### src/rtl/fetch_unit.sv
// ---------------------------------------------------------------------------
// fetch_unit
//
// Instruction fetch stage for the sequential RISC-V core. Generates
// sequential word-aligned fetch addresses and issues pipelined requests to
// instruction memory. Returned words are buffered in a small prefetch queue
// and presented to decode with a valid/ready handshake. Handles taken
// branch/jump redirects, and stops fetching once the all-zero program-end
// word is enqueued.
//
// Parameters
//   DEPTH     prefetch queue entries (power of two, 2..16). This is also the
//             cap on buffered plus outstanding words.
//   RESET_PC  first fetch address after reset.
//
// Ports
//   clk             rising-edge clock
//   reset           synchronous, active-low reset (0 = reset)
//   imem_req_valid  fetch request to instruction memory
//   imem_req_addr   word-aligned byte address of the request
//   imem_req_ready  memory accepts the request this cycle
//   imem_rsp_valid  returned word (in order, >= 1 cycle after acceptance)
//   imem_rsp_data   returned instruction word
//   instr_valid     head of the prefetch queue is valid
//   instr           head instruction (holds its last value while invalid)
//   instr_pc        address of the head instruction
//   instr_ready     decode consumes the head this cycle
//   redirect_valid  taken branch/jump, one-cycle pulse
//   redirect_pc     redirect target, bits [1:0] ignored
//   halted          the all-zero word has been consumed by decode
//
// Optional feature macro: FETCH_STATS_EN
//   When defined, adds saturating 32-bit counters on three extra outputs:
//   stat_fetched (accepted requests), stat_dropped (responses not enqueued)
//   and stat_stall (cycles with instr_valid=0 while not halted).
// ---------------------------------------------------------------------------
module fetch_unit #(
  parameter int unsigned DEPTH    = 4,
  parameter logic [31:0] RESET_PC = 32'h0000_0000
) (
  input  logic        clk,
  input  logic        reset,
  output logic        imem_req_valid,
  output logic [31:0] imem_req_addr,
  input  logic        imem_req_ready,
  input  logic        imem_rsp_valid,
  input  logic [31:0] imem_rsp_data,
  output logic        instr_valid,
  output logic [31:0] instr,
  output logic [31:0] instr_pc,
  input  logic        instr_ready,
  input  logic        redirect_valid,
  input  logic [31:0] redirect_pc,
  output logic        halted
`ifdef FETCH_STATS_EN
  ,
  output logic [31:0] stat_fetched,
  output logic [31:0] stat_dropped,
  output logic [31:0] stat_stall
`endif
);

  localparam int unsigned AW = $clog2(DEPTH);
  localparam int unsigned CW = AW + 1;
  localparam logic [CW:0] DEPTH_W = DEPTH[CW:0];

  // -------------------------------------------------------------------------
  // State
  // -------------------------------------------------------------------------
  logic [31:0]   pc_q,        pc_d;
  logic          run_q;
  logic [CW-1:0] count_q,     count_d;
  logic [AW-1:0] rd_ptr_q,    rd_ptr_d;
  logic [AW-1:0] wr_ptr_q,    wr_ptr_d;
  logic [CW-1:0] outst_q,     outst_d;
  logic [CW-1:0] drop_q,      drop_d;
  logic [AW-1:0] infl_rd_q,   infl_rd_d;
  logic [AW-1:0] infl_wr_q,   infl_wr_d;
  logic          stop_q,      stop_d;
  logic          halted_q,    halted_d;
  logic          iv_q,        iv_d;
  logic [31:0]   instr_q,     instr_d;
  logic [31:0]   instr_pc_q,  instr_pc_d;

  // Prefetch queue storage and the in-flight request address FIFO.
  logic [31:0]   q_data_q  [DEPTH];
  logic [31:0]   q_pc_q    [DEPTH];
  logic [31:0]   infl_pc_q [DEPTH];

  // -------------------------------------------------------------------------
  // Handshake decode
  // -------------------------------------------------------------------------
  logic [CW:0] credit_used;
  logic        accept;
  logic        push;
  logic        pop;
  logic        rsp_lost;
  logic [31:0] rsp_pc;

  // Every buffered word and every outstanding request holds a credit, so a
  // returning response always has a queue slot waiting for it.
  assign credit_used = {1'b0, count_q} + {1'b0, outst_q};

  // The redirect and reset gating is combinational so that no request can be
  // accepted in a redirect cycle or while reset is held low.
  assign imem_req_valid = reset & run_q & ~halted_q & ~stop_q & ~redirect_valid
                        & (credit_used < DEPTH_W);
  assign imem_req_addr  = pc_q;

  assign accept   = imem_req_valid & imem_req_ready;
  assign push     = imem_rsp_valid & (drop_q == '0) & ~stop_q & ~redirect_valid;
  assign pop      = iv_q & instr_ready & ~redirect_valid;
  assign rsp_lost = imem_rsp_valid & ~push;
  assign rsp_pc   = infl_pc_q[infl_rd_q];

  assign instr_valid = iv_q;
  assign instr       = instr_q;
  assign instr_pc    = instr_pc_q;
  assign halted      = halted_q;

  // Low target bits are forced to zero and never looked at.
  logic unused_ok;
  assign unused_ok = &{1'b0, redirect_pc[1:0]};

  // -------------------------------------------------------------------------
  // Next-state logic
  // -------------------------------------------------------------------------
  always_comb begin
    pc_d       = pc_q;
    count_d    = count_q;
    rd_ptr_d   = rd_ptr_q;
    wr_ptr_d   = wr_ptr_q + AW'(push);
    outst_d    = outst_q + CW'(accept) - CW'(imem_rsp_valid);
    drop_d     = drop_q;
    infl_wr_d  = infl_wr_q + AW'(accept);
    infl_rd_d  = infl_rd_q + AW'(imem_rsp_valid);
    stop_d     = stop_q;
    halted_d   = halted_q;
    iv_d       = iv_q;
    instr_d    = instr_q;
    instr_pc_d = instr_pc_q;

    if (redirect_valid) begin
      // Everything still in flight belongs to the abandoned path, including
      // requests whose responses have not yet come back.
      pc_d     = {redirect_pc[31:2], 2'b00};
      count_d  = '0;
      rd_ptr_d = wr_ptr_q;
      drop_d   = outst_d;
      stop_d   = 1'b0;
      halted_d = 1'b0;
      iv_d     = 1'b0;
    end else begin
      if (accept) begin
        pc_d = pc_q + 32'd4;
      end
      if (imem_rsp_valid && (drop_q != '0)) begin
        drop_d = drop_q - CW'(1);
      end
      if (push && (imem_rsp_data == 32'd0)) begin
        stop_d = 1'b1;
      end
      if (pop && (instr_q == 32'd0)) begin
        halted_d = 1'b1;
      end

      count_d  = count_q + CW'(push) - CW'(pop);
      rd_ptr_d = rd_ptr_q + AW'(pop);
      iv_d     = (count_d != '0);

      // The head output registers track the next head entry. When the queue
      // drains to empty before this cycle's push, the arriving word becomes
      // the head directly; when it drains completely, the last head is held.
      if (count_d != '0) begin
        if (count_q == CW'(pop)) begin
          instr_d    = imem_rsp_data;
          instr_pc_d = rsp_pc;
        end else begin
          instr_d    = q_data_q[rd_ptr_d];
          instr_pc_d = q_pc_q[rd_ptr_d];
        end
      end
    end
  end

  // -------------------------------------------------------------------------
  // Control registers
  // -------------------------------------------------------------------------
  always_ff @(posedge clk) begin
    if (!reset) begin
      pc_q       <= RESET_PC;
      run_q      <= 1'b0;
      count_q    <= '0;
      rd_ptr_q   <= '0;
      wr_ptr_q   <= '0;
      outst_q    <= '0;
      drop_q     <= '0;
      infl_rd_q  <= '0;
      infl_wr_q  <= '0;
      stop_q     <= 1'b0;
      halted_q   <= 1'b0;
      iv_q       <= 1'b0;
      instr_q    <= 32'd0;
      instr_pc_q <= 32'd0;
    end else begin
      pc_q       <= pc_d;
      run_q      <= 1'b1;
      count_q    <= count_d;
      rd_ptr_q   <= rd_ptr_d;
      wr_ptr_q   <= wr_ptr_d;
      outst_q    <= outst_d;
      drop_q     <= drop_d;
      infl_rd_q  <= infl_rd_d;
      infl_wr_q  <= infl_wr_d;
      stop_q     <= stop_d;
      halted_q   <= halted_d;
      iv_q       <= iv_d;
      instr_q    <= instr_d;
      instr_pc_q <= instr_pc_d;
    end
  end

  // -------------------------------------------------------------------------
  // Storage arrays (no reset needed: pointers define what is live)
  // -------------------------------------------------------------------------
  always_ff @(posedge clk) begin
    if (push) begin
      q_data_q[wr_ptr_q] <= imem_rsp_data;
      q_pc_q[wr_ptr_q]   <= rsp_pc;
    end
    if (accept) begin
      infl_pc_q[infl_wr_q] <= pc_q;
    end
  end

`ifdef FETCH_STATS_EN
  // -------------------------------------------------------------------------
  // Saturating statistics counters
  // -------------------------------------------------------------------------
  logic [31:0] fetched_q;
  logic [31:0] dropped_q;
  logic [31:0] stall_q;

  always_ff @(posedge clk) begin
    if (!reset) begin
      fetched_q <= 32'd0;
      dropped_q <= 32'd0;
      stall_q   <= 32'd0;
    end else begin
      if (accept && (fetched_q != 32'hFFFF_FFFF)) begin
        fetched_q <= fetched_q + 32'd1;
      end
      if (rsp_lost && (dropped_q != 32'hFFFF_FFFF)) begin
        dropped_q <= dropped_q + 32'd1;
      end
      if (!iv_q && !halted_q && (stall_q != 32'hFFFF_FFFF)) begin
        stall_q <= stall_q + 32'd1;
      end
    end
  end

  assign stat_fetched = fetched_q;
  assign stat_dropped = dropped_q;
  assign stat_stall   = stall_q;
`else
  logic unused_stats;
  assign unused_stats = &{1'b0, rsp_lost};
`endif

endmodule

### config.mk
export PLATFORM = ihp-sg13g2
export DESIGN_NAME = fetch_unit
export DESIGN_NICKNAME = d
export VERILOG_FILES = /design/src/rtl/fetch_unit.sv
export SDC_FILE = /design/constraint.sdc
export NUM_CORES = 1
export LEC_CHECK = 0
export BUFFER_PORTS_ARGS = -buffer_cell sg13g2_buf_2
export CAP_MARGIN = 10
export CELL_PAD_IN_SITES_DETAIL_PLACEMENT = 1
export CELL_PAD_IN_SITES_GLOBAL_PLACEMENT = 2
export CORE_MARGIN = 20
export CORE_UTILIZATION = 44
export CTS_CLUSTER_DIAMETER = 200
export DETAILED_ROUTE_END_ITERATION = 7
export PLACE_DENSITY = 0.86
export SYNTH_ARGS = -nofsm -noshare
export SYNTH_HDL_FRONTEND = slang
export SYNTH_SLANG_ARGS = --single-unit
### constraint.sdc
create_clock -name clk -period 2 [get_ports clk]
set_clock_uncertainty 0.15 [all_clocks]
set_input_delay 0.4 -clock clk [delete_from_list [all_inputs] [get_ports clk]]
set_output_delay 0.4 -clock clk [all_outputs]
set_load 0.005 [all_outputs]
## Word level (Yosys, flattened, before mapping)

Memories as Yosys holds them, arrays and structs flattened. A register that Yosys moved wholly into a read port is not among the register bits.
Index checks and enable logic that the tools add are counted.

| word-level totals | value |
|---|---|
| bits in registers | 117 |
| latch bits | 0 |
| RAM bits | 384 |
| bits in read-only memories | 0 |
| output and inout port bits | 99 |
| memories kept | 3 |

Memories:

| memory | words | width | rd ports | clocked after Yosys merged registers in | write ports | line | source |
|---|---|---|---|---|---|---|---|
| infl_pc_q | 4 | 32 | 1 | 1 | 1 | 88 | `logic [31:0] infl_pc_q [DEPTH];` |
| q_data_q | 4 | 32 | 1 | 0 | 1 | 86 | `logic [31:0] q_data_q [DEPTH];` |
| q_pc_q | 4 | 32 | 1 | 0 | 1 | 87 | `logic [31:0] q_pc_q [DEPTH];` |

| operators by class | value |
|---|---|
| add/sub/neg operators | 11 |
| $mul | 0 |
| divide/modulo/power cells | 0 |
| $lt $le $gt $ge | 1 |
| equality and inequality tests | 1 |
| shift-type cells | 0 |
| mux-type cells | 13 |
| bitwise operators | 15 |
| reduce and logical (&&, ||, !) cells | 12 |

Operator list:

| operator | count |
|---|---|
| two-way mux 32 bit | 4 |
| logical NOT 32 bit | 2 |
| adder 32 x 3 -> 32 bit, second input constant | 1 |
| AND 1 bit | 11 |
| adder 2 x 1 -> 2 bit | 4 |
| adder 3 x 1 -> 3 bit | 2 |
| two-way mux 3 bit | 2 |
| nonzero test 3 bit | 2 |
| subtractor 3 x 1 -> 3 bit | 2 |
| two-way mux 1 bit | 5 |
| adder 3 x 3 -> 4 bit | 1 |
| less-than comparator 4 x 3 -> 1 bit, second input constant | 1 |
| two-way mux 2 bit | 2 |
| NOT 1 bit | 4 |
| nonzero test 2 bit | 2 |
| equality test 3 x 1 -> 1 bit | 1 |
| logical AND 1 bit | 3 |
| logical NOT 3 bit | 1 |
| subtractor 3 x 1 -> 3 bit, second input constant | 1 |
| AND reduction 2 bit | 1 |
| OR reduction 2 bit | 1 |

## Longest topological paths before layout

Gate-level depths: netlist of run 1.

| depth | value |
|---|---|
| word-level depth | 9 |
| depth in mapped cells | 11 |
| gate-level depth less buffers | 6 |

## Least setup slack after synthesis of run 1

Ideal clock, no wire load.

| path | value |
|---|---|
| path type | input -> register |
| from | in imem_rsp_valid |
| to | reg instr_pc_q[22] (netlist: instr_pc[22]) |
| arrival time | 1.502 ns |
| slack | 0.223 ns |
| stages on the path | 11 |
| cell sequence | buf_4 nand2b_2 buf_4 or4_1 buf_4 xnor2_1 a221oi_1 buf_4 buf_8 buf_8 a21oi_1 |

| on the way | value |
|---|---|
| longest elaborated chain between the ends | 7 |

Ends and longest elaborated chain:

| what | line | source |
|---|---|---|
| start, declared | 46 | `input logic imem_rsp_valid,` |
| AND 1 bit (3 in series) | 111 | `assign push = imem_rsp_valid & (drop_q == '0) & ~stop_q & ~redirect_valid;` |
| adder 3 x 1 -> 3 bit | 167 | `count_d = count_q + CW'(push) - CW'(pop);` |
| subtractor 3 x 1 -> 3 bit | 167 |  |
| nonzero test 3 bit | 174 | `if (count_d != '0) begin` |
| AND reduction 2 bit (no source line) | n/a |  |
| end signal, assigned | 219 | `instr_pc_q <= instr_pc_d;` |
| end, declared | 83 | `logic [31:0] instr_pc_q, instr_pc_d;` |

Every way passes these cells.
A chain may end at the register's enable or synchronous reset.

## Final worst setup path of run 1

| path | value |
|---|---|
| from | reg iv_q (netlist: instr_valid) |
| to | reg instr_pc_q[12] (netlist: instr_pc[12]) |

| on the way | value |
|---|---|
| longest elaborated chain between the ends | 5 |
| elaborated cells on any way between the ends | 9 |
| classes of those cells | add/sub: 2; eq/ne: 1; mux: 1; bitwise: 2; reduce/logical: 2; memory: 1 |

Ends and longest elaborated chain:

| what | line | source |
|---|---|---|
| start, declared | 81 | `logic iv_q, iv_d;` |
| start signal, assigned | 217 | `iv_q <= iv_d;` |
| AND 1 bit * (2 in series) | 112 | `assign pop = iv_q & instr_ready & ~redirect_valid;` |
| adder 2 x 1 -> 2 bit or subtractor 3 x 1 -> 3 bit (tied branches) | 168, 167 |  |
| memory read (4 x 32 bit) or nonzero test 3 bit (tied branches) | n/a |  |
| two-way mux 32 bit or AND reduction 2 bit (tied branches) | n/a |  |

Mark *: on every way between the ends. The rest lies on a longest branch, timed or not.

==> results.sh, run 1 <==
export IMPL_outcome="complete, but fails checks"
export IMPL_violations="fanout limit"
export IMPL_whs_path_depth=3
export IMPL_cp_num_buf_inv=6
export IMPL_crit_cells=12
export IMPL_r2r_start="instr_valid$_SDFF_PP0_"
export IMPL_vias=15400
export IMPL_required_ns=2.04
export IMPL_netlist_instances=1882
export IMPL_initial_core_util_pct=44.5
export IMPL_critPathKind="reg2reg"
export IMPL_ys_seq_elements=481
export IMPL_clock_latency_ns=0.33
export IMPL_first_global_vias=17300
export IMPL_drive_gt1_share_pct=15.4
export IMPL_min_period_over_period_pct=90.5
export IMPL_yosysMostFrequentCell="dfrbpq_1"
export IMPL_synth_area_mm2=0.0421
export IMPL_core_rowCount=81
export IMPL_critPathLaunchType="flip-flop"
export IMPL_rsz0062_at_grt="no"
export IMPL_dp_hpwl_um=65200
export IMPL_maxCapViolations=0
export IMPL_grt_pass1_wl_um=129000
export IMPL_synth_avg_cell_area_um2=22.4
export IMPL_synth_top_area_cell="dfrbpq_1"
export IMPL_fin_util_pct=54.2
export IMPL_nets=2704
export IMPL_cts_hold_buf=0
export IMPL_drt_pass1_iterations=4
export IMPL_dpl_cell_area_mm2=0.0475
export IMPL_die_x_um=349
export IMPL_synth_warnings=1
export IMPL_synth_area_top_cells="dfrbpq_1, mux2_1, a21oi_1"
export IMPL_cts_root_buffer="buf_16"
export IMPL_slew_viol_final=0
export IMPL_finalHoldViolCount=0
export IMPL_synth_cell_types=44
export IMPL_die_h_um=349
export IMPL_cts_made_buffers=78
export IMPL_clk_path_buf_depth=3
export IMPL_vdd_drop_max_mv=10.3
export IMPL_wl_per_cell_um=32.1
export IMPL_drtIter0Drc=656
export IMPL_setup_viol_count_final=0
export IMPL_syn2layout_area_growth_pct=21.7
export IMPL_num_fill_cells=5721
export IMPL_path_clk_slew_ns=0.03
export IMPL_routed_wl_um=84600
export IMPL_whs_ns=0.108
export IMPL_yosysTopAreaCellShare_pct=56.0
export IMPL_max_slew_margin_pct=86.9
export IMPL_seq_area_frac_synth_pct=56.0
export IMPL_core_area_mm2=0.0946
export IMPL_drv_fanout=1
export IMPL_crit_slowest_cell="dfrbpq_1"
export IMPL_antenna_found_initial=0
export IMPL_die_area_mm2=0.122
export IMPL_cp_arrival_ns=1.85
export IMPL_synth_common_cells="dfrbpq_1, mux2_1, a21oi_1"
export IMPL_critical_path_cell_chain="nand3b_1 -> buf_4 -> buf_4 -> xnor2_1 -> nor2_1 -> buf_8 -> nor2b_1 -> buf_2 -> buf_8 -> buf_2 -> a221oi_1 -> a21oi_1"
export IMPL_drtAntennaViolNets=0
export IMPL_design_area_mm2=0.0513
export IMPL_ctsHtreeMaxLevel=4
export IMPL_crit_family="buffers and inverters"
export IMPL_fin_crit_ns=1.81
export IMPL_place_gp_congestion=0.520
export IMPL_setup_tns_ns=0
export IMPL_track_usage_pct=9.00
export IMPL_hold_class="in2reg"
export IMPL_worstPathMaxFanout=8
export IMPL_drc=0
export IMPL_fmax_ghz=0.553
export IMPL_cts_sinks=481
export IMPL_critical_path_max_stage_delay_ns=0.20
export IMPL_r2r_setup_slack_ns=0.19
export IMPL_grt_max_degree=17
export IMPL_worstRegToRegCells=12
export IMPL_num_tap_cells=0
export IMPL_worstReg2RegEnd="instr_pc[12]$_SDFFE_PN0P_"
export IMPL_hold_path_end="imem_req_addr[19]$_SDFFE_PN0P_"
export IMPL_port_buffers=162
export IMPL_gr_total_overflow=0
export IMPL_cts_tree="done"
export IMPL_antenna_cells=0
export IMPL_crit_path_end_kind="flip-flop"
export IMPL_ios=169
export IMPL_hold_path_startpoint="redirect_pc[19]"
export IMPL_powerDensity_mw_per_mm2=527
export IMPL_leakage_nw=2840
export IMPL_vias_per_cell=5.85
export IMPL_tightestPinTransition_ns=0.329
export IMPL_yosys_most_used_dff="dfrbpq_1"
export IMPL_power_total_w=0.0270
==> worst register-to-register path: stages, from the launching register on <==
cell and delay [ns]:
dfrbpq_1 0.20, nand3b_1 0.10, buf_4 0.10, buf_4 0.08
xnor2_1 0.10, nor2_1 0.11, buf_8 0.11, nor2b_1 0.09
buf_2 0.12, buf_8 0.09, buf_2 0.11, a221oi_1 0.20
a21oi_1 0.11
==> sequential cells by signal (all words and copies together) (netlist names), 3 cells and up <==
register	cells
count_q	3
drop_q	3
imem_req_addr	30
infl_pc_q	120
instr	32
instr_pc	30
outst_q	3
q_data_q	128
q_pc_q	120
==> placed cells by master (no fill, tap or decap), types with 70 or more instances in the layout <==
cell type	synthesis	final
a21oi_1	161	161
dfrbpq_1	481	481
o21ai_1	100	100
nor2b_1	70	70
mux2_1	423	423
tiehi	1	481
buf_1	147	142
buf_2	55	224
nor3_1	74	74
buf_16	4	82
==> where the power goes <==
part	total (W)	internal [W]	switching (W)
logic	0.00291	0.00159	0.00133
clock network	0.00891	0.00595	0.00295
registers	0.0152	0.0147	0.000474
==> per-stage QoR <==
step           worst slack [ns]  cells
3_5_place_dp             -0.415   2553
5_1_grt                  0.0558   2637
6_report                  0.191   2637
4_1_cts                  0.0999   2636
3_3_place_gp            -0.0278   2549
2_1_floorplan             0.223   2365
==> metal layers <==
metal	wire [um]	global-route usage [%]	vias up
Metal1	-	-	8151
Metal2	47900	22.9	7120
Metal3	36000	13.9	145
Metal4	728	0.0867	6
Metal5	12	0	-
==> final cells by class <==
class,instances,area (um^2),area share (%)
Clock buffer,82,3720,7.25
Tie cell,485,3520,6.87
Multi-Input combinational cell,1127,15600,30.5
Timing Repair Buffer,449,4780,9.31
Clock inverter,1,5.44,0.0106
Inverter,12,65.3,0.127
Sequential cell,481,23600,46.0
==> worst max path at each step <==
| stage | from | endpoint | slack [ns] |
|---|---|---|---|
| after global placement | redirect_valid | instr_pc[10]$_SDFFE_PN0P_ | -0.03 |
| after floorplan | imem_rsp_valid | instr_pc[22]$_SDFFE_PN0P_ | 0.22 |
| after CTS | imem_req_addr[13]$_SDFFE_PN0P_ | imem_req_addr[23]$_SDFFE_PN0P_ | 0.1 |
| final | instr_valid$_SDFF_PP0_ | instr_pc[12]$_SDFFE_PN0P_ | 0.19 |
| after global routing | instr_valid$_SDFF_PP0_ | instr_pc[12]$_SDFFE_PN0P_ | 0.06 |
| after detailed placement | redirect_valid | instr_pc[5]$_SDFFE_PN0P_ | -0.42 |
==> cells by family (layout without fill, tap and decap cells) <==
kind of cell / after synthesis / after routing / synth area share, %
other: 2 / 485 / 0.0345
XOR/XNOR: 36 / 36 / 1.24
buffers and inverters: 272 / 544 / 6.92
flip-flops: 481 / 481 / 56.0
AO/OA/AOI/OAI: 337 / 337 / 8.18
AND/OR/NAND/NOR: 297 / 297 / 6.55
multiplexers: 457 / 457 / 21.1
==> repair_timing <==
| item | CTS | global route |
|---|---|---|
| setup buffers | 1 | 1 |
| endpoints found under the setup margin | 17 | 4 |
| endpoints found under the hold margin | 0 | 0 |
| pin swaps | 0 | 1 |
| gates resized for setup | 1 | 1 |
Note: power is estimated with default switching activity, not from simulation.
==> inputs of run 2 (changes only) <==
--- a/config.mk
+++ b/config.mk
@@ -8,12 +8,12 @@
 export BUFFER_PORTS_ARGS = -buffer_cell sg13g2_buf_2
 export CAP_MARGIN = 10
 export CELL_PAD_IN_SITES_DETAIL_PLACEMENT = 1
-export CELL_PAD_IN_SITES_GLOBAL_PLACEMENT = 2
+export CELL_PAD_IN_SITES_GLOBAL_PLACEMENT = 1
 export CORE_MARGIN = 20
-export CORE_UTILIZATION = 44
+export CORE_UTILIZATION = 46
 export CTS_CLUSTER_DIAMETER = 200
 export DETAILED_ROUTE_END_ITERATION = 7
-export PLACE_DENSITY = 0.86
+export PLACE_DENSITY = 0.82
 export SYNTH_ARGS = -nofsm -noshare
 export SYNTH_HDL_FRONTEND = slang
 export SYNTH_SLANG_ARGS = --single-unit
==> constraint.sdc (replaced) <==
create_clock -name clk -period 1.49 [get_ports clk]
set_clock_uncertainty 0.15 [all_clocks]
set_input_delay 0.298 -clock clk [delete_from_list [all_inputs] [get_ports clk]]
set_output_delay 0.298 -clock clk [all_outputs]
set_load 0.005 [all_outputs]
==> run 2 against run 1 <==
Effect of this change:
- the flow finishes with violations (fanout limit, setup timing)
- sequential power grew 35%
- non-clock buffer count grew 219
- combinational power grew 83%
- die area shrank 3.9%
- utilization grew 9.6 points
- highest routed layer unchanged
==> results.sh, run 2 (synthesized netlist as in run 1, its figures left out) <==
export IMPL_grt_busiest_layer="Metal2"
export IMPL_ios=169
export IMPL_wl_per_cell_um=42.9
export IMPL_leakage_nw=2270
export IMPL_drt_pass1_iterations=5
export IMPL_setup_viol_count_final=460
export IMPL_core_rowCount=79
export IMPL_required_ns=1.51
export IMPL_drc=0
export IMPL_nets=2923
export IMPL_initial_core_util_pct=46.6
export IMPL_power_frac_seq_pct=53.7
export IMPL_finalWorstSetupSlack_ns=-0.434
export IMPL_share_comb_of_total_power_pct=13.9
export IMPL_power_total_w=0.0381
export IMPL_vdd_drop_max_mv=9.36
export IMPL_grt_pass1_wl_um=155000
export IMPL_maxCapViolations=0
export IMPL_violations="fanout limit, setup timing"
export IMPL_clkPwrFrac_pct=32.3
export IMPL_die_x_um=343
export IMPL_slew_viol_final=0
export IMPL_metal3_length_um=46600
export IMPL_finalHoldViolCount=0
export IMPL_tightestPinTransition_ns=0.431
export IMPL_antenna_found_initial=0
export IMPL_design_area_mm2=0.0576
export IMPL_drive_gt1_share_pct=20.9
export IMPL_syn2layout_area_growth_pct=36.8
export IMPL_vias_per_cell=6.75
export IMPL_die_area_mm2=0.117
export IMPL_worstReg2RegEnd="instr_pc[5]$_SDFFE_PN0P_"
export IMPL_core_area_mm2=0.0903
export IMPL_top_register="q_data_q"
export IMPL_min_period_over_period_pct=129
export IMPL_r2r_start="drop_q[0]$_SDFFE_PN0P_"
export IMPL_fmax_ghz=0.520
export IMPL_outcome="complete, but fails checks"
export IMPL_path_clk_slew_ns=0.03
export IMPL_vias=19300
export IMPL_layout_common_cells="tiehi, dfrbpq_1, mux2_1"
export IMPL_r2r_setup_slack_ns=-0.43
export IMPL_clock_latency_ns=0.33
export IMPL_grt_max_degree=17
export IMPL_hold_path_end="imem_req_addr[28]$_SDFFE_PN0P_"
export IMPL_cts_made_buffers=78
export IMPL_clk_path_buf_depth=3
export IMPL_dp_hpwl_um=68900
export IMPL_largest_reg_flops=128
export IMPL_top_regs="q_data_q x128, infl_pc_q x120, q_pc_q x120"
export IMPL_antenna_cells=0
export IMPL_cts_sinks=481
export IMPL_num_tap_cells=0
export IMPL_first_global_vias=18800
export IMPL_dpl_cell_area_mm2=0.0490
export IMPL_gr_total_overflow=0
export IMPL_routedLengthmetal2_um=68400
export IMPL_max_slew_margin_pct=82.8
export IMPL_cp_arrival_ns=1.94
export IMPL_port_buffers=162
export IMPL_powerDensity_mw_per_mm2=662
export IMPL_rsz0062_at_grt="yes"
export IMPL_drtIter0Drc=1481
export IMPL_fin_crit_ns=1.92
export IMPL_place_ws_ns=-0.504
export IMPL_use_metal2_pct=30.4
export IMPL_routed_wl_um=123000
export IMPL_power_net_switching_w=0.00758
export IMPL_drtAntennaViolNets=0
export IMPL_p_int_w=0.0305
export IMPL_ctsHtreeMaxLevel=4
export IMPL_die_h_um=343
export IMPL_globalRoutemetal4Util_pct=0.372
export IMPL_final_common_cell="tiehi"
export IMPL_grtUsagemetal3_pct=16.5
export IMPL_critPathLaunchType="flip-flop"
export IMPL_hold_class="in2reg"
export IMPL_cts_tree="done"
export IMPL_whs_path_depth=3
export IMPL_dr_wl_metal4_um=7470
export IMPL_place_gp_congestion=0.530
export IMPL_whs_ns=0.0577
export IMPL_hold_path_startpoint="redirect_pc[28]"
export IMPL_worstRegToRegCells=12
export IMPL_swShare_pct=19.9
export IMPL_cts_root_buffer="buf_16"
export IMPL_track_usage_pct=11.4
export IMPL_worstPathMaxFanout=8
export IMPL_drv_fanout=1
export IMPL_critPathKind="reg2reg"
export IMPL_crit_path_end_kind="flip-flop"
## run 2: cell types whose count changed in the layout (fill, tap and decap cells not counted), sizes merged
cell / before / now
dlygate4sd3: 0 / 19
buf: 531 / 731
## run 2: repair_timing
action / 4_1_cts / 5_1_grt
hold buffers: 15 / 4
pin swaps: 86 / 104
setup endpoints to repair: 364 / 427
endpoints found under the hold margin: 15 / 6
resized for setup: 169 / 231
setup buffers: 49 / 73
## run 2: final cells by class
class                           instances  area [um^2]
Sequential cell                       481        23600
Fill cell                            4995        32700
Clock buffer                           82         3720
Clock inverter                          1         5.44
Tie cell                              485         3520
Inverter                               12         65.3
Timing Repair Buffer                  668        10700
Multi-Input combinational cell       1127        16000
## run 2: power groups by stage
stage,Clock [W],Sequential (W),Combinational (W)
2_1_floorplan,0,0.0202,0.00295
3_3_place_gp,0,0.0204,0.00400
3_5_place_dp,0,0.0205,0.00411
4_1_cts,0.0120,0.0204,0.00451
5_1_grt,0.0128,0.0206,0.00563
6_report,0.0123,0.0205,0.00532
## run 2: worst max path at each step
stage	startpoint	to	slack, ns	cells past startpoint
finish	drop_q[0]$_SDFFE_PN0P_	instr_pc[5]$_SDFFE_PN0P_	-0.43	12
global route	drop_q[0]$_SDFFE_PN0P_	instr_pc[3]$_SDFFE_PN0P_	-0.45	12
CTS	instr_valid$_SDFF_PP0_	instr_pc[20]$_SDFFE_PN0P_	-0.19	9
detailed placement	redirect_valid	instr_pc[24]$_SDFFE_PN0P_	-0.50	10
global placement	redirect_valid	instr_pc[25]$_SDFFE_PN0P_	-0.47	10
floorplan	imem_rsp_valid	instr_pc[22]$_SDFFE_PN0P_	-0.17	11
## run 2: layer usage
metal	share of wire [%]	vias to the layer above
Metal1	-	8613
Metal3	38	955
Metal2	56	9700
Metal5	0.065	-
Metal4	6.1	14
## run 2: worst max-delay path, cell delays in order (launching register included)
cell,delay (ns)
dfrbpq_1,0.18
nand2b_2,0.12
or4_1,0.22
buf_2,0.11
buf_8,0.08
o21ai_1,0.15
a221oi_1,0.12
buf_8,0.14
buf_16,0.09
buf_16,0.08
buf_16,0.08
buf_1,0.08
a21oi_1,0.15
## run 2: stage by stage
| step | std cells | TNS [ns] | utilization (%) |
|---|---|---|---|
| 6_report | 2856 | -89.18 | 63.8 |
| 2_1_floorplan | 2365 | -31.36 | - |
| 4_1_cts | 2798 | -22.95 | 61.1 |
| 3_5_place_dp | 2653 | -137.66 | 54.3 |
| 5_1_grt | 2856 | -112.93 | 63.8 |
| 3_3_place_gp | 2653 | -129.04 | 54.3 |
==> inputs of run 3 (changes only) <==
--- a/config.mk
+++ b/config.mk
@@ -10,10 +10,11 @@
 export CELL_PAD_IN_SITES_DETAIL_PLACEMENT = 1
 export CELL_PAD_IN_SITES_GLOBAL_PLACEMENT = 1
 export CORE_MARGIN = 20
-export CORE_UTILIZATION = 46
-export CTS_CLUSTER_DIAMETER = 200
+export CORE_UTILIZATION = 47
+export CTS_BUF_LIST = sg13g2_buf_8
+export CTS_CLUSTER_DIAMETER = 80
 export DETAILED_ROUTE_END_ITERATION = 7
-export PLACE_DENSITY = 0.82
+export PLACE_DENSITY = 0.84
 export SYNTH_ARGS = -nofsm -noshare
 export SYNTH_HDL_FRONTEND = slang
 export SYNTH_SLANG_ARGS = --single-unit
==> run 3 against run 2 <==
Effect of this change:
- the flow still finishes with violations (fanout limit, setup timing)
- global-route usage up 0.53 points
- fmax down 1.1%
- critical path depth down 1
- total power down 13%
- utilization down 0.96 points
- first-iteration DRC count down 3.5%
- via count down 1.1%
- routed wire length down 4.2%
- highest routed layer unchanged
- register-to-register slack worse by 0.02 ns
- clock power down 37%
- critical endpoint is now instr[30]$_SDFFE_PN0P_
- die area down 1.9%
- design area down 3.8%
==> results.sh, run 3 (synthesized netlist as in run 1, its figures left out) <==
export IMPL_outcome="complete, but fails checks"
export IMPL_violations="fanout limit, setup timing"
export IMPL_worstRegToRegCells=11
export IMPL_nets=2940
export IMPL_drtIter0Drc=1429
export IMPL_hold_path_end="imem_req_addr[2]$_SDFFE_PN0P_"
export IMPL_crit_slowest_cell="a221oi_1"
export IMPL_largest_reg_flops=128
export IMPL_globalRoutemetal4Util_pct=0.857
export IMPL_ios=169
export IMPL_antenna_found_initial=0
export IMPL_grtUsagemetal3_pct=16.5
export IMPL_cts_sinks=481
export IMPL_wl_per_cell_um=40.9
export IMPL_gr_total_overflow=0
export IMPL_vias_per_cell=6.63
export IMPL_crit_family="buffers and inverters"
export IMPL_drv_fanout=1
export IMPL_critPathLaunchType="flip-flop"
export IMPL_syn2layout_area_growth_pct=31.6
export IMPL_core_area_mm2=0.0882
export IMPL_setup_viol_count_final=450
export IMPL_use_metal2_pct=32.3
export IMPL_rsz0062_at_grt="yes"
export IMPL_clk_path_buf_depth=3
export IMPL_critPathKind="reg2reg"
export IMPL_antenna_cells=0
export IMPL_core_rowCount=78
export IMPL_die_x_um=339
export IMPL_port_buffers=162
export IMPL_die_area_mm2=0.115
export IMPL_dpl_cell_area_mm2=0.0491
export IMPL_hold_class="in2reg"
export IMPL_final_common_cell="tiehi"
export IMPL_cts_tree="done"
export IMPL_maxCapViolations=0
export IMPL_drtAntennaViolNets=0
export IMPL_crit_path_end_kind="flip-flop"
export IMPL_vdd_drop_max_mv=9.69
export IMPL_top_register="q_data_q"
export IMPL_fin_util_pct=62.8
export IMPL_cp_arrival_ns=2.03
export IMPL_clock_latency_ns=0.37
export IMPL_ctsHtreeMaxLevel=4
export IMPL_place_ws_ns=-0.572
export IMPL_finalWorstSetupSlack_ns=-0.455
export IMPL_place_gp_congestion=0.546
export IMPL_track_usage_pct=12.0
export IMPL_routed_wl_um=117000
export IMPL_drc=0
export IMPL_hold_path_startpoint="redirect_pc[2]"
export IMPL_cp_common_cell="buf_16"
export IMPL_drive_gt1_share_pct=20.0
export IMPL_worstPathMaxFanout=8
export IMPL_vias=19100
export IMPL_power_total_w=0.0333
export IMPL_min_period_over_period_pct=131
export IMPL_die_h_um=339
export IMPL_leakage_nw=2200
export IMPL_finalHoldViolCount=0
export IMPL_r2r_setup_slack_ns=-0.45
export IMPL_grt_max_degree=17
export IMPL_path_clk_slew_ns=0.03
export IMPL_cp_num_buf_inv=5
export IMPL_tightestPinTransition_ns=0.366
export IMPL_setup_tns_ns=-63.42
export IMPL_whs_path_depth=4
export IMPL_powerDensity_mw_per_mm2=601
export IMPL_critical_path_cell_chain="nand3b_1 -> buf_1 -> nor2_2 -> xor2_1 -> buf_8 -> buf_2 -> buf_16 -> buf_16 -> mux2_1 -> a221oi_1 -> a21oi_1"
export IMPL_cts_root_buffer="buf_8"
export IMPL_worstReg2RegEnd="instr[30]$_SDFFE_PN0P_"
export IMPL_top_regs="q_data_q x128, infl_pc_q x120, q_pc_q x120"
export IMPL_num_tap_cells=0
export IMPL_required_ns=1.58
export IMPL_max_slew_margin_pct=85.4
export IMPL_cts_made_buffers=79
export IMPL_num_fill_cells=5053
export IMPL_design_area_mm2=0.0554
export IMPL_fmax_ghz=0.514
export IMPL_r2r_start="instr_valid$_SDFF_PP0_"
export IMPL_slew_viol_final=0
export IMPL_grt_pass1_wl_um=159000
export IMPL_fin_crit_ns=1.94
export IMPL_dp_hpwl_um=69500
export IMPL_initial_core_util_pct=47.8
export IMPL_critical_path_max_stage_delay_ns=0.22
export IMPL_grt_busiest_layer="Metal2"
export IMPL_first_global_vias=19100
export IMPL_drt_pass1_iterations=5
export IMPL_layout_common_cells="tiehi, dfrbpq_1, mux2_1"
run 3: tightest hold or removal path: stages:
cell     delay, ns
buf_2         0.06
and2_1        0.09
a21oi_2       0.06
nor2_2        0.05
run 3: area by class of cell:
cell class | instances | area [um^2] | share of cell area (%)
clock buffers | 83 | 1960 | 3.53
clock inverters | 3 | 30.8 | 0.0557
inverters | 12 | 65.3 | 0.118
multi-input cells | 1127 | 16000 | 28.8
flip-flops and latches | 481 | 23600 | 42.6
tie cells | 485 | 3520 | 6.35
repair buffers | 684 | 10300 | 18.6
run 3: per-stage QoR:
stage	hold slack, ns	std cells
global route	0.0552	2875
detailed placement	0.129	2653
global placement	0.122	2652
finish	0.0796	2875
CTS	0.00330	2836
floorplan	0.112	2365
run 3: repair_timing:
item,in CTS,in global routing
pin swaps,103,72
gates resized for setup,191,125
setup endpoints to repair,426,457
setup buffers,67,55
hold endpoints to repair,42,5
hold buffers,33,2
run 3: layer usage:
layer	part of all wire [%]	wire length [um]	vias up
Metal4	6.4	7560	7
Metal5	0.013	15	-
Metal2	56	65900	9545
Metal1	-	-	8650
Metal3	37	44000	868
run 3: worst max-delay path by stage:
| stage | endpoint | slack (ns) | depth (start not counted) | startpoint |
|---|---|---|---|---|
| 3_5_place_dp | instr[12]$_SDFFE_PN0P_ | -0.57 | 12 | redirect_valid |
| 2_1_floorplan | instr_pc[22]$_SDFFE_PN0P_ | -0.17 | 11 | imem_rsp_valid |
| 3_3_place_gp | instr[8]$_SDFFE_PN0P_ | -0.51 | 12 | redirect_valid |
| 4_1_cts | instr_pc[20]$_SDFFE_PN0P_ | -0.24 | 9 | instr_valid$_SDFF_PP0_ |
| 5_1_grt | instr[30]$_SDFFE_PN0P_ | -0.52 | 11 | instr_valid$_SDFF_PP0_ |
| 6_report | instr[30]$_SDFFE_PN0P_ | -0.45 | 11 | instr_valid$_SDFF_PP0_ |
run 3: power breakdown:
part	internal [W]	switching, W
registers	0.0197	0.000731
clock network	0.00412	0.00357
logic	0.00276	0.00241
total	0.0266	0.00671
